==> config.mk <==
export PLATFORM = ihp-sg13g2
export DESIGN_NAME = if_stage_flat
export DESIGN_NICKNAME = d
export VERILOG_FILES = /design/src/rtl/if_stage_if.sv /design/src/rtl/if_stage.sv /design/src/flat_wrapper.sv
export SDC_FILE = /design/constraint.sdc
export NUM_CORES = 1
export LEC_CHECK = 0
export ABC_CLOCK_PERIOD_IN_PS = 3060
export BUFFER_PORTS_ARGS = -buffer_cell sg13g2_buf_2
export CORE_ASPECT_RATIO = 2
export CORE_MARGIN = 18
export CORE_UTILIZATION = 45
export DETAILED_ROUTE_END_ITERATION = 10
export PLACE_DENSITY = 0.77
export SLEW_MARGIN = 20
export SYNTH_ARGS = -nofsm -noshare
export SYNTH_HDL_FRONTEND = slang
export SYNTH_SLANG_ARGS = --single-unit
==> constraint.sdc <==
create_clock -name clk -period 3.06 [get_ports clk]
set_input_delay 0.306 -clock clk [delete_from_list [all_inputs] [get_ports clk]]
set_output_delay 0.306 -clock clk [all_outputs]
set_load 0.05 [all_outputs]
==> src/rtl/if_stage_if.sv <==
// Instruction-memory bus between the fetch stage and the instruction memory.
// Read is combinational: imem_data answers imem_addr in the same cycle.
interface if_stage_if;
  logic [31:0] imem_addr;
  logic [31:0] imem_data;

  modport master (
    output imem_addr,
    input  imem_data
  );

  modport slave (
    input  imem_addr,
    output imem_data
  );
endinterface

==> src/rtl/if_stage.sv <==
// Fetch stage: PC register, imem addressing and the IF/ID pipeline register.
// Handles branch/jump redirects, load-use stall and illegal-code halt.
module if_stage #(
  parameter logic [31:0] RESET_PC = 32'h0000_0000,
  parameter int          CNT_W    = 16
) (
  input  logic             clk,
  input  logic             clrn,
  input  logic             stall,
  input  logic [1:0]       pcsource,
  input  logic [31:0]      bpc,
  input  logic [31:0]      jpc,
  if_stage_if.master       imem,
  output logic [31:0]      pc,
  output logic [31:0]      inst_id,
  output logic [31:0]      pc4_id,
  output logic             valid_id,
  output logic             halted,
  output logic [CNT_W-1:0] redirect_cnt
);

  typedef enum logic {
    RUN,
    HALT
  } state_e;

  state_e           state_q, state_d;
  logic [31:0]      pc_q, pc_d;
  logic [31:0]      inst_q, inst_d;
  logic [31:0]      pc4_q, pc4_d;
  logic             valid_q, valid_d;
  logic [CNT_W-1:0] cnt_q, cnt_d;

  logic [1:0]       eff_sel;
  logic [31:0]      pc_plus4;
  logic [CNT_W-1:0] cnt_inc;
  logic             halt_c, hold_c, go_c;
  logic             br_c, jp_c, il_c, seq_c;

  // A bubble in IF/ID must not redirect: its pcsource is meaningless.
  assign eff_sel  = valid_q ? pcsource : 2'b00;
  assign pc_plus4 = pc_q + 32'd4;
  assign cnt_inc  = (&cnt_q) ? cnt_q : cnt_q + 1'b1;

  assign halt_c = (state_q == HALT);
  assign hold_c = !halt_c && stall;
  assign go_c   = !halt_c && !stall;
  assign br_c   = go_c && (eff_sel == 2'b01);
  assign jp_c   = go_c && (eff_sel == 2'b10);
  assign il_c   = go_c && (eff_sel == 2'b11);
  assign seq_c  = go_c && (eff_sel == 2'b00);

  always_comb begin
    state_d = state_q;
    pc_d    = pc_q;
    inst_d  = inst_q;
    pc4_d   = pc4_q;
    valid_d = valid_q;
    cnt_d   = cnt_q;
    unique case (1'b1)
      halt_c: begin
        inst_d  = 32'h0;
        valid_d = 1'b0;
      end
      hold_c: begin
      end
      br_c: begin
        pc_d    = {bpc[31:2], 2'b00};
        inst_d  = 32'h0;
        valid_d = 1'b0;
        cnt_d   = cnt_inc;
      end
      jp_c: begin
        pc_d    = {jpc[31:2], 2'b00};
        inst_d  = 32'h0;
        valid_d = 1'b0;
        cnt_d   = cnt_inc;
      end
      il_c: begin
        state_d = HALT;
        inst_d  = 32'h0;
        valid_d = 1'b0;
      end
      seq_c: begin
        pc_d    = pc_plus4;
        inst_d  = imem.imem_data;
        pc4_d   = pc_plus4;
        valid_d = 1'b1;
      end
      default: begin
      end
    endcase
  end

  always_ff @(posedge clk or negedge clrn) begin
    if (!clrn) begin
      state_q <= RUN;
      pc_q    <= RESET_PC;
      inst_q  <= 32'h0;
      pc4_q   <= 32'h0;
      valid_q <= 1'b0;
      cnt_q   <= '0;
    end else begin
      state_q <= state_d;
      pc_q    <= pc_d;
      inst_q  <= inst_d;
      pc4_q   <= pc4_d;
      valid_q <= valid_d;
      cnt_q   <= cnt_d;
    end
  end

  assign imem.imem_addr = pc_q;
  assign pc             = pc_q;
  assign inst_id        = inst_q;
  assign pc4_id         = pc4_q;
  assign valid_id       = valid_q;
  assign halted         = (state_q == HALT);
  assign redirect_cnt   = cnt_q;

endmodule

==> src/flat_wrapper.sv <==
// flat-port wrapper written by rule: the top's interface ports become plain ports
module if_stage_flat 
#(
  parameter logic [31:0] RESET_PC = 32'h0000_0000,
  parameter int          CNT_W    = 16
)
  (clk, clrn, stall, pcsource, bpc, jpc, pc, inst_id, pc4_id, valid_id, halted, redirect_cnt, imem_imem_addr, imem_imem_data);
  if_stage_if imem_i ();
  input  logic clk;
  input  logic clrn;
  input  logic stall;
  input  logic [1:0] pcsource;
  input  logic [31:0] bpc;
  input  logic [31:0] jpc;
  output logic [31:0] pc;
  output logic [31:0] inst_id;
  output logic [31:0] pc4_id;
  output logic valid_id;
  output logic halted;
  output logic [CNT_W-1:0] redirect_cnt;
  output wire logic [$bits(imem_i.imem_addr)-1:0] imem_imem_addr;
  input wire logic [$bits(imem_i.imem_data)-1:0] imem_imem_data;
  assign imem_imem_addr = imem_i.imem_addr;
  assign imem_i.imem_data = imem_imem_data;
  if_stage #(.RESET_PC(RESET_PC), .CNT_W(CNT_W)) u_core (.clk(clk), .clrn(clrn), .stall(stall), .pcsource(pcsource), .bpc(bpc), .jpc(jpc), .imem(imem_i), .pc(pc), .inst_id(inst_id), .pc4_id(pc4_id), .valid_id(valid_id), .halted(halted), .redirect_cnt(redirect_cnt));
endmodule
## Yosys cells after proc, flatten, opt, wreduce, memory -nomap -nowiden

Cells that the tools add are included.

| operators by class | value |
|---|---|
| add/subtract/negate cells | 2 |
| equality and inequality tests | 5 |
| muxes and demuxes | 25 |
| bitwise logic cells | 5 |
| reduce and logical (&&, ||, !) cells | 17 |

Operators with widths:

| cell | count |
|---|---|
| 32-bit two-way mux | 10 |
| 16-bit two-way mux | 3 |
| 32-bit by 3-bit adder with 32-bit output, second input constant | 1 |
| 16-bit by 1-bit adder with 16-bit output, second input constant | 1 |
| 16-bit AND reduction | 1 |
| 1-bit two-way mux | 11 |
| 1-bit logical AND | 6 |
| 6-bit AND reduction | 1 |
| 1-bit inverter | 5 |
| 5-bit nonzero test | 1 |
| 2-bit equality test, second input constant | 2 |
| 4-bit AND reduction | 1 |
| 3-bit by 1-bit inequality test with 1-bit output, second input constant | 1 |
| 3-bit AND reduction | 1 |
| 3-bit nonzero test | 1 |
| 2-bit by 1-bit equality test with 1-bit output, second input constant | 1 |
| 1-bit zero test | 2 |
| 2-bit zero test | 1 |
| 2-bit two-way mux | 1 |
| 2-bit by 1-bit inequality test with 1-bit output, second input constant | 1 |
| 2-bit AND reduction | 1 |
| 2-bit nonzero test | 1 |

| word-level totals | value |
|---|---|
| bits in registers | 114 |
| bits of input ports | 101 |

## Logic depth before layout (Yosys ltp)

Gate-level depths: netlist of run 1.

| logic depth | value |
|---|---|
| depth in word-level cells | 9 |
| gate-level depth with buffers | 8 |
| mapped depth without buffers | 5 |

## Worst setup path before layout of run 1

Ideal clock, no wire load.

| timing | value |
|---|---|
| kind | register to register |
| from | reg u_core.pc_q[2] (netlist: u_core.imem.imem_addr[2]) |
| to | reg u_core.pc4_q[30] (netlist: u_core.pc4_id[30]) |
| library setup time | 0.128 ns |
| data arrival time | 1.438 ns |
| data required time | 2.932 ns |
| slack | 1.494 ns |
| cell stages (with the launch flop) | 9 |
| buffers on the path | 3 |
| cell sequence | dfrbpq_1 -> buf_2 -> nand4_1 -> buf_1 -> nor4_2 -> buf_2 -> nand4_1 -> xor2_1 -> o21ai_1 |

| between the ends | value |
|---|---|
| word-level cells in the longest chain between the ends | 1 |

Ends and longest elaborated chain:

| item | RTL line | RTL |
|---|---|---|
| start, declared | if_stage.sv:28 | `logic [31:0] pc_q, pc_d;` |
| start signal, assigned | if_stage.sv:105 | `pc_q <= pc_d;` |
| 32-bit by 3-bit adder with 32-bit output | if_stage.sv:42 | `assign pc_plus4 = pc_q + 32'd4;` |
| end signal, assigned | if_stage.sv:107 | `pc4_q <= pc4_d;` |
| end, declared | if_stage.sv:30 | `logic [31:0] pc4_q, pc4_d;` |

No other way between the ends.
A chain may end at the register's enable or synchronous reset.

## Worst setup path after layout of run 1

| timing | value |
|---|---|
| from | reg u_core.pc_q[3] (netlist: u_core.imem.imem_addr[3]) |
| to | reg u_core.pc_q[30] (netlist: u_core.imem.imem_addr[30]) |

| between the ends | value |
|---|---|
| word-level cells in the longest chain between the ends | 5 |

Ends and longest elaborated chain:

| item | RTL line | RTL |
|---|---|---|
| 32-bit by 3-bit adder with 32-bit output | if_stage.sv:42 |  |
| 32-bit two-way mux (4 in a row) | if_stage.sv:60 | `unique case (1'b1)` |

No other way between the ends. The select of a mux whose other input is x is not followed.

==> results of run 1 <==
[power by group]
part | switching [mW] | internal (mW) | total, mW
clock network | 0.389 | 0.784 | 1.17
logic | 0.166 | 0.0817 | 0.248
registers | 0.0236 | 1.95 | 1.98
[worst min-delay path, cell delays in order]
cell,delay [ps]
buf_2,60
nand2_1,30
o21ai_1,40
[path summary, 6_finish.rpt]
check / from / endpoint / slack (ps) / cells past startpoint
min in group asynchronous: clrn / u_core.inst_id[28]$_DFFE_PN0P_ / 220 / 1
hold reg to reg: u_core.pc4_id[9]$_DFFE_PN0P_ / u_core.pc4_id[9]$_DFFE_PN0P_ / 280 / 2
hold / removal: bpc[30] / u_core.imem.imem_addr[30]$_DFFE_PN0P_ / 180 / 3
max in group asynchronous: clrn / u_core.imem.imem_addr[25]$_DFFE_PN0P_ / 1980 / 5
setup reg to reg: u_core.imem.imem_addr[3]$_DFFE_PN0P_ / u_core.imem.imem_addr[30]$_DFFE_PN0P_ / 1250 / 6
setup / recovery: u_core.imem.imem_addr[3]$_DFFE_PN0P_ / u_core.imem.imem_addr[30]$_DFFE_PN0P_ / 1250 / 6
[placed cells by master (no fill, tap or decap), types with 20 or more instances in the layout]
master,netlist,layout
o21ai_1,64,64
buf_1,82,67
a22oi_1,47,47
nand3_1,31,31
dfrbpq_1,110,110
buf_2,6,236
nand2_1,64,64
a21oi_1,24,24
xnor2_1,20,20
inv_1,43,45
[area by class of cell]
class / count / area share
multi-input cells: 383 / 0.3000
flip-flops and latches: 110 / 0.4166
inverters: 43 / 0.01810
repair buffers: 303 / 0.2031
clock inverters: 2 / 0.0008416
tie cells: 6 / 0.003367
clock buffers: 17 / 0.05793
[cell usage after synthesis, types with 7 or more instances]
master | n | share of area
a21oi_1 | 24 | 0.021
a221oi_1 | 11 | 0.016
a22oi_1 | 47 | 0.050
and2_1 | 19 | 0.017
and3_1 | 7 | 0.0088
buf_1 | 82 | 0.059
dfrbpq_1 | 110 | 0.53
inv_1 | 43 | 0.023
nand2_1 | 64 | 0.046
nand2b_1 | 7 | 0.0063
nand3_1 | 31 | 0.028
nand4_1 | 17 | 0.018
nor2_1 | 9 | 0.0064
nor3_1 | 10 | 0.0089
o21ai_1 | 64 | 0.057
or3_1 | 7 | 0.0088
xnor2_1 | 20 | 0.029
xor2_1 | 18 | 0.026
[layer usage]
layer   routed length [um]  vias up
Metal5                   0        -
Metal4                 876        0
Metal3               10720      109
Metal2               13160     2249
Metal1                   -     2679
[cell families after synthesis]
kind of cell / count (synthesis) / share of synthesized area
buf+inv: 131 / 0.08698
simple gates: 191 / 0.1720
compound gates: 152 / 0.1520
xor+xnor: 38 / 0.05430
flops: 110 / 0.5304
mux: 2 / 0.003572
other cells: 1 / 0.0007144
[stage by stage]
step / utilization / worst slack [ps] / hold WS [ps] / area, um2 / std cells
after global placement: 0.5545 / 1116 / 271.3 / 12170 / 845
after detailed placement: 0.5545 / 1110 / 275.5 / 12170 / 845
after CTS: 0.5892 / 1219 / 140.5 / 12930 / 864
after floorplan: - / 1494 / 388.2 / 10200 / 630
final: 0.5892 / 1255 / 175.5 / 12930 / 864
after global routing: 0.5892 / 1045 / 152.3 / 12930 / 864
[state kept, by name (all words and copies together) (netlist names)]
| register | cells |
|---|---|
| u_core.inst_id | 32 |
| u_core.imem.imem_addr | 30 |
| u_core.pc4_id | 30 |
| u_core.redirect_cnt | 16 |
| u_core.halted | 1 |
| u_core.valid_id | 1 |
==> out/metrics.yaml, run 1 <==
outcome:
  status: "finished, violations left"
  violations: "max-fanout violations"
power_and_ir_drop:
  leakagePower_nw: 635.6
  max-vdd-ir-drop_v: 0.005322
  power_mw: 3.397
  p_per_area_nw_per_um2: 262.6
grt:
  grt_antenna_before_repair: 0
  grt_pass1_wl_um: 36700
  use_metal4: 0.001151
  grt_overflow: 0
  gr-max-usage-layer: "Metal2"
  metal2_usage: 0.2485
  first_global_vias: 4993
  gr-usage-all-layers: 0.09439
  metal3_usage: 0.1387
  grt_max_degree: 17
synthesis:
  synthDistinctLibCells: 29
  synth_area_um2: 10160
  synth_ff_type: "dfrbpq_1"
  yosysWarnings: 1
  netlist_instances: 625
  syn_avg_cell_area_um2: 16.26
  ys_ff_latch: 110
  seq_area_frac_synth: 0.5304
route:
  ant_nets: 0
  drt_iter0_drc: 382
  wl_per_cell_um: 28.65
  totalWireLength_um: 24760
  drc: 0
  vias: 5037
  drtPass1Iterations: 5
  routed_via_density: 5.830
critical_path:
  path_cells: "nand4_1 -> nor4_2 -> buf_1 -> nand4_1 -> mux2_1 -> o21ai_1"
  critical_path_buf_inv_count: 1
  end_kind: "register"
  crit_fanout: 8
  crit_family: "simple AND/OR/NAND/NOR gates"
  worstSetupPathType: "register to register"
  crit_slowest_cell: "nand4_1"
  crit_required_ps: 3230
  arrival_ps: 1980
  critPathLaunchType: "register"
  slowest_delay_ps: 360
  cpMostUsedCell: "nand4_1"
sta:
  drv_fanout: 1
  worst_pin_slew_ps: 763.4
  timing.fmax_mhz: 554.0
  slew_headroom: 0.6956
  setup_viol: 0
  setup_tns_ps: 0
  finalHoldViolCount: 0
  rsz0062_at_grt: "no"
  finClkSkew_ps: 7.367
  period_share: 0.5899
  drv_slew: 0
  min_period_ps: 1805
layout:
  seqCellArea_um2: 5389
  nets: 965
  num_antenna_cells: 0
  drive_gt1_frac: 0.2963
  nFillCells: 1225
  multiInputGateArea_um2: 3881
  area_growth_pct: 27.30
floorplan:
  die_area_um2: 35350
  rows: 55
  dieWidth_um: 142.3
  num_tap_cells: 0
  coreArea_um2: 21950
  start_util: 0.4628
  io_pins: 247
  die_y_um: 248.5
clock_network:
  h-tree-depth: 4
  cts_hold_buf: 0
  cts_buffers: 17
  cts_tree: "done"
  clk_latency_ps: 300
  numClockSinks: 110
  post_cts_resized: 0
  clk_path_buf_depth: 2
  cts.root.buffer_cell: "buf_8"
  cts_setup_buffers: 0
  clkTransAtPathRegs_ps: 30
placed_design:
  place_hpwl_um: 20540
  portBuffers: 236
  gp_congestion: 0.5847
hold_path:
  hp-class: "input pin to register"
run:
  maxCapViolCount: 0
Note: power is estimated with default switching activity, not from simulation.
==> run 2: changes to the inputs <==
ABC_CLOCK_PERIOD_IN_PS = 1600   (was 3060)
PLACE_DENSITY = 0.8   (was 0.77)
clock period = 1.6 ns   (was 3.06 ns; I/O delays follow)
==> out/metrics.yaml, run 2 (synthesis results as in run 1) <==
clock_network:
  cts_buffers: 17
  clk_path_buf_depth: 2
  h-tree-depth: 4
  clkTransAtPathRegs_ps: 30
  cts.root.buffer_cell: "buf_8"
  numClockSinks: 110
  cts_tree: "done"
  clk_latency_ps: 300
sta:
  period_share: 0.9380
  finalHoldViolCount: 0
  finClkSkew_ps: 13.71
  timing.fmax_mhz: 666.3
  slew_headroom: 0.8267
  drv_slew: 0
  drv_fanout: 1
  fin_ws_ps: 99.17
  worst_pin_slew_ps: 434.5
  min_period_ps: 1501
  setup_viol: 0
power_and_ir_drop:
  max-vdd-ir-drop_v: 0.02204
  swShare: 0.1738
  p_per_area_nw_per_um2: 490.3
  power_switching_mw: 1.137
  leakagePower_nw: 625.2
  combPwrFrac: 0.077
  seq_power_share: 0.576
  clkPwrFrac: 0.347
  internal_power_mw: 5.405
grt:
  grt_antenna_before_repair: 0
  use_metal4: 0.0003836
  grt_overflow: 0
  gr-usage-all-layers: 0.09948
  gr-max-usage-layer: "Metal2"
  metal3_usage: 0.1478
  metal2_usage: 0.2607
  grt_max_degree: 17
  first_global_vias: 5199
  grt_pass1_wl_um: 38560
placed_design:
  portBuffers: 236
  place_ws_ps: 53.57
  gp_congestion: 0.5937
  place_hpwl_um: 21590
critical_path:
  critPathLaunchType: "input pin"
  crit_required_ps: 1790
  worstSetupPathType: "input pin to register"
  arrival_ps: 1690
  r2r_slack_ps: 100
  crit_fanout: 5
  end_kind: "register"
route:
  totalWireLength_um: 26330
  drtPass1Iterations: 5
  routed_via_density: 5.943
  ant_nets: 0
  drt_iter0_drc: 448
  vias: 5378
  drc: 0
  wl_per_cell_um: 29.10
outcome:
  violations: "max-fanout violations"
  status: "finished, violations left"
floorplan:
  coreArea_um2: 21950
  rows: 55
  die_area_um2: 35350
  dieWidth_um: 142.3
  start_util: 0.4628
  die_y_um: 248.5
  io_pins: 247
  num_tap_cells: 0
layout:
  multiInputGateArea_um2: 3896
  largest_reg_flops: 32
  num_antenna_cells: 0
  seqCellArea_um2: 5389
  area_growth_pct: 31.32
  nFillCells: 1162
  layout_common_cells: "buf_2 (248), dfrbpq_1 (110), buf_1 (88)"
  final_util: 0.6078
  nets: 1006
  drive_gt1_frac: 0.3028
  layout_commonest_cell: "buf_2"
hold_path:
  hp-class: "input pin to register"
run:
  maxCapViolCount: 0
## run 2: layout make-up
cell class	instances	area share
Multi-Input combinational cell	383	0.2919
Timing Repair Buffer	344	0.2264
Tie cell	6	0.003264
Clock inverter	2	0.0008159
Sequential cell	110	0.4039
Clock buffer	17	0.05616
Inverter	43	0.01754
## run 2: timing repair
item	in CTS	in global routing
resized for setup	0	2
hold buffers	3	1
hold endpoints to repair	3	1
setup endpoints to repair	0	22
setup buffers	0	4
## run 2: final timing paths
check | from | end | cells past startpoint
hold / removal | bpc[8] | u_core.imem.imem_addr[8]$_DFFE_PN0P_ | 3
hold reg to reg | u_core.pc4_id[8]$_DFFE_PN0P_ | u_core.pc4_id[8]$_DFFE_PN0P_ | 2
min in group asynchronous | clrn | u_core.pc4_id[17]$_DFFE_PN0P_ | 1
setup / recovery | stall | u_core.redirect_cnt[6]$_DFFE_PN0P_ | 8
setup reg to reg | u_core.imem.imem_addr[16]$_DFFE_PN0P_ | u_core.pc4_id[29]$_DFFE_PN0P_ | 5
max in group asynchronous | clrn | u_core.pc4_id[10]$_DFFE_PN0P_ | 3
## run 2: critical path, cell delays in order
cell and delay [ps]:
dlygate4sd3_1 360, buf_2 90, nor2_1 180, nand2_1 180
nor4_2 310, buf_1 180, nand3_1 110, xnor2_1 100
## run 2: metrics by stage
step	TNS [ps]	power, mW	hold WS, ps	std cells	area (um2)
2_1_floorplan	0	4.074	242.2	630	10200
3_3_place_gp	0	4.288	271.8	878	12460
3_5_place_dp	0	4.298	274.5	878	12460
4_1_cts	0	6.577	8.499	900	13270
5_1_grt	-46.89	6.709	1.228	905	13340
6_report	0	6.542	36.33	905	13340
## run 2: power groups by stage
stage / registers [mW] / clock network, mW / logic, mW
final: 3.77 / 2.27 / 0.505
after global routing: 3.78 / 2.40 / 0.536
after CTS: 3.77 / 2.30 / 0.502
after detailed placement: 3.80 / 0 / 0.496
after global placement: 3.80 / 0 / 0.488
after floorplan: 3.91 / 0 / 0.160
## run 2: layer usage
layer,vias to the layer above,wire length [um],part of all wire
Metal5,-,0,0
Metal1,2766,-,-
Metal4,0,792,0.030
Metal2,2470,14160,0.54
Metal3,142,11380,0.43
==> run 3: changes to the inputs <==
SETUP_SLACK_MARGIN = 0.15   (was unset)
==> out/metrics.yaml, run 3 (synthesis results as in run 1) <==
outcome:
  status: "finished, violations left"
  violations: "max-fanout violations"
critical_path:
  crit_required_ps: 1770
  path_cells: "nand4_1 -> buf_2 -> nor4_2 -> buf_8 -> buf_8 -> nand4_1 -> xor2_1 -> o21ai_1"
  critPathLaunchType: "register"
  end_kind: "register"
  worstSetupPathType: "register to register"
  crit_fanout: 6
  arrival_ps: 1650
  slowest_delay_ps: 250
  crit_slowest_cell: "nor4_2"
clock_network:
  cts_buffers: 17
  cts.root.buffer_cell: "buf_8"
  clk_path_buf_depth: 2
  numClockSinks: 110
  clkTransAtPathRegs_ps: 30
  cts_tree: "done"
  h-tree-depth: 4
  clk_latency_ps: 300
floorplan:
  die_area_um2: 35350
  start_util: 0.4628
  num_tap_cells: 0
  die_y_um: 248.5
  dieWidth_um: 142.3
  rows: 55
  coreArea_um2: 21950
  io_pins: 247
layout:
  largest_reg_flops: 32
  drive_gt1_frac: 0.3204
  layout_common_cells: "buf_2 (254), dfrbpq_1 (101), buf_1 (100)"
  area_growth_pct: 33.91
  nets: 1015
  design_area_um2: 13610
  num_antenna_cells: 0
  layout_commonest_cell: "buf_2"
  final_util: 0.6198
hold_path:
  hp-class: "input pin to register"
grt:
  gr-usage-all-layers: 0.1005
  first_global_vias: 5307
  grt_antenna_before_repair: 0
  grt_max_degree: 17
  grt_pass1_wl_um: 38940
  grt_overflow: 0
route:
  routed_via_density: 5.860
  vias: 5432
  ant_nets: 0
  wl_per_cell_um: 28.76
  totalWireLength_um: 26670
  drt_iter0_drc: 385
  drtPass1Iterations: 5
  drc: 0
sta:
  slew_headroom: 0.8719
  rsz0062_at_grt: "yes"
  timing.fmax_mhz: 672.8
  drv_slew: 0
  setup_viol: 0
  finalHoldViolCount: 0
  hold_ws_ps: 29.24
  worst_pin_slew_ps: 321.2
  setup_tns_ps: 0
  period_share: 0.9290
  finClkSkew_ps: 4.768
  min_period_ps: 1486
  drv_fanout: 1
placed_design:
  portBuffers: 236
  place_hpwl_um: 21420
  gp_congestion: 0.6050
  placed_cell_area_um2: 12450
power_and_ir_drop:
  leakagePower_nw: 605.3
  p_per_area_nw_per_um2: 489.5
  max-vdd-ir-drop_v: 0.006913
run:
  maxCapViolCount: 0
run 3: cell types whose count changed in the layout (fill, tap and decap cells not counted), moves of 2 or more:
cell | before | now
buf_2 | 248 | 254
buf_4 | 3 | 5
dlygate4sd3_1 | 4 | 2
buf_8 | 2 | 6
buf_1 | 88 | 100
dfrbpq_2 | 0 | 9
dfrbpq_1 | 110 | 101
run 3: final cells by class:
type                       instances  area [um2]
clock inverter                     2       10.89
tie                                6       43.55
multi-input combinational        383        3910
inverter                          43       234.1
fill                            1189        8348
sequential                       110        5405
clock buffer                      30       843.7
timing repair buffer             353        3159
run 3: metrics by stage:
stage               power [mW]  std cells  setup WS, ps
global placement         4.284        870         154.3
CTS                      6.702        906         144.4
detailed placement       4.293        871         89.22
floorplan                4.079        630         127.9
finish                   6.660        927         113.6
global route             6.825        927         39.27
run 3: metal layers:
layer   wire, um  share of wire  track usage  up-vias
Metal1         -              -            -     2809
Metal2     14280           0.54       0.2660     2468
Metal3     11380           0.43       0.1466      155
Metal4      1010          0.038     0.001151        0
Metal5         0              0            0        -
run 3: what timing repair did:
action / 4_1_cts / 5_1_grt
hold endpoints to repair: 2 / 0
resized for setup: 3 / 13
pin swaps: 3 / 12
setup endpoints to repair: 14 / 42
setup buffers: 1 / 21
hold buffers: 2 / 0
run 3: path summary, 6_finish.rpt:
kind	cells past startpoint	slack, ps	start	to
max in group asynchronous	3	1020	clrn	u_core.inst_id[31]$_DFFE_PN0P_
worst max register to register	8	110	u_core.imem.imem_addr[3]$_DFFE_PN0P_	u_core.imem.imem_addr[22]$_DFFE_PN0P_
worst max-delay path	8	110	u_core.imem.imem_addr[3]$_DFFE_PN0P_	u_core.imem.imem_addr[22]$_DFFE_PN0P_
worst min register to register	2	280	u_core.pc4_id[2]$_DFFE_PN0P_	u_core.pc4_id[2]$_DFFE_PN0P_
min in group asynchronous	1	100	clrn	u_core.imem.imem_addr[16]$_DFFE_PN0P_
worst min-delay path	3	30	bpc[30]	u_core.imem.imem_addr[30]$_DFFE_PN0P_
run 3: critical path, delay by kind of cell, from the launching register on:
| family | cells | cell delay [ps] |
|---|---|---|
| flops | 1 | 210 |
| xor+xnor | 1 | 150 |
| buf+inv | 3 | 360 |
| simple gates | 3 | 520 |
| compound gates | 1 | 120 |
run 3: power by group:
group	switching, mW	internal, mW	total, mW
Combinational	0.327	0.165	0.492
Sequential	0.0416	3.74	3.78
Clock	0.796	1.59	2.39
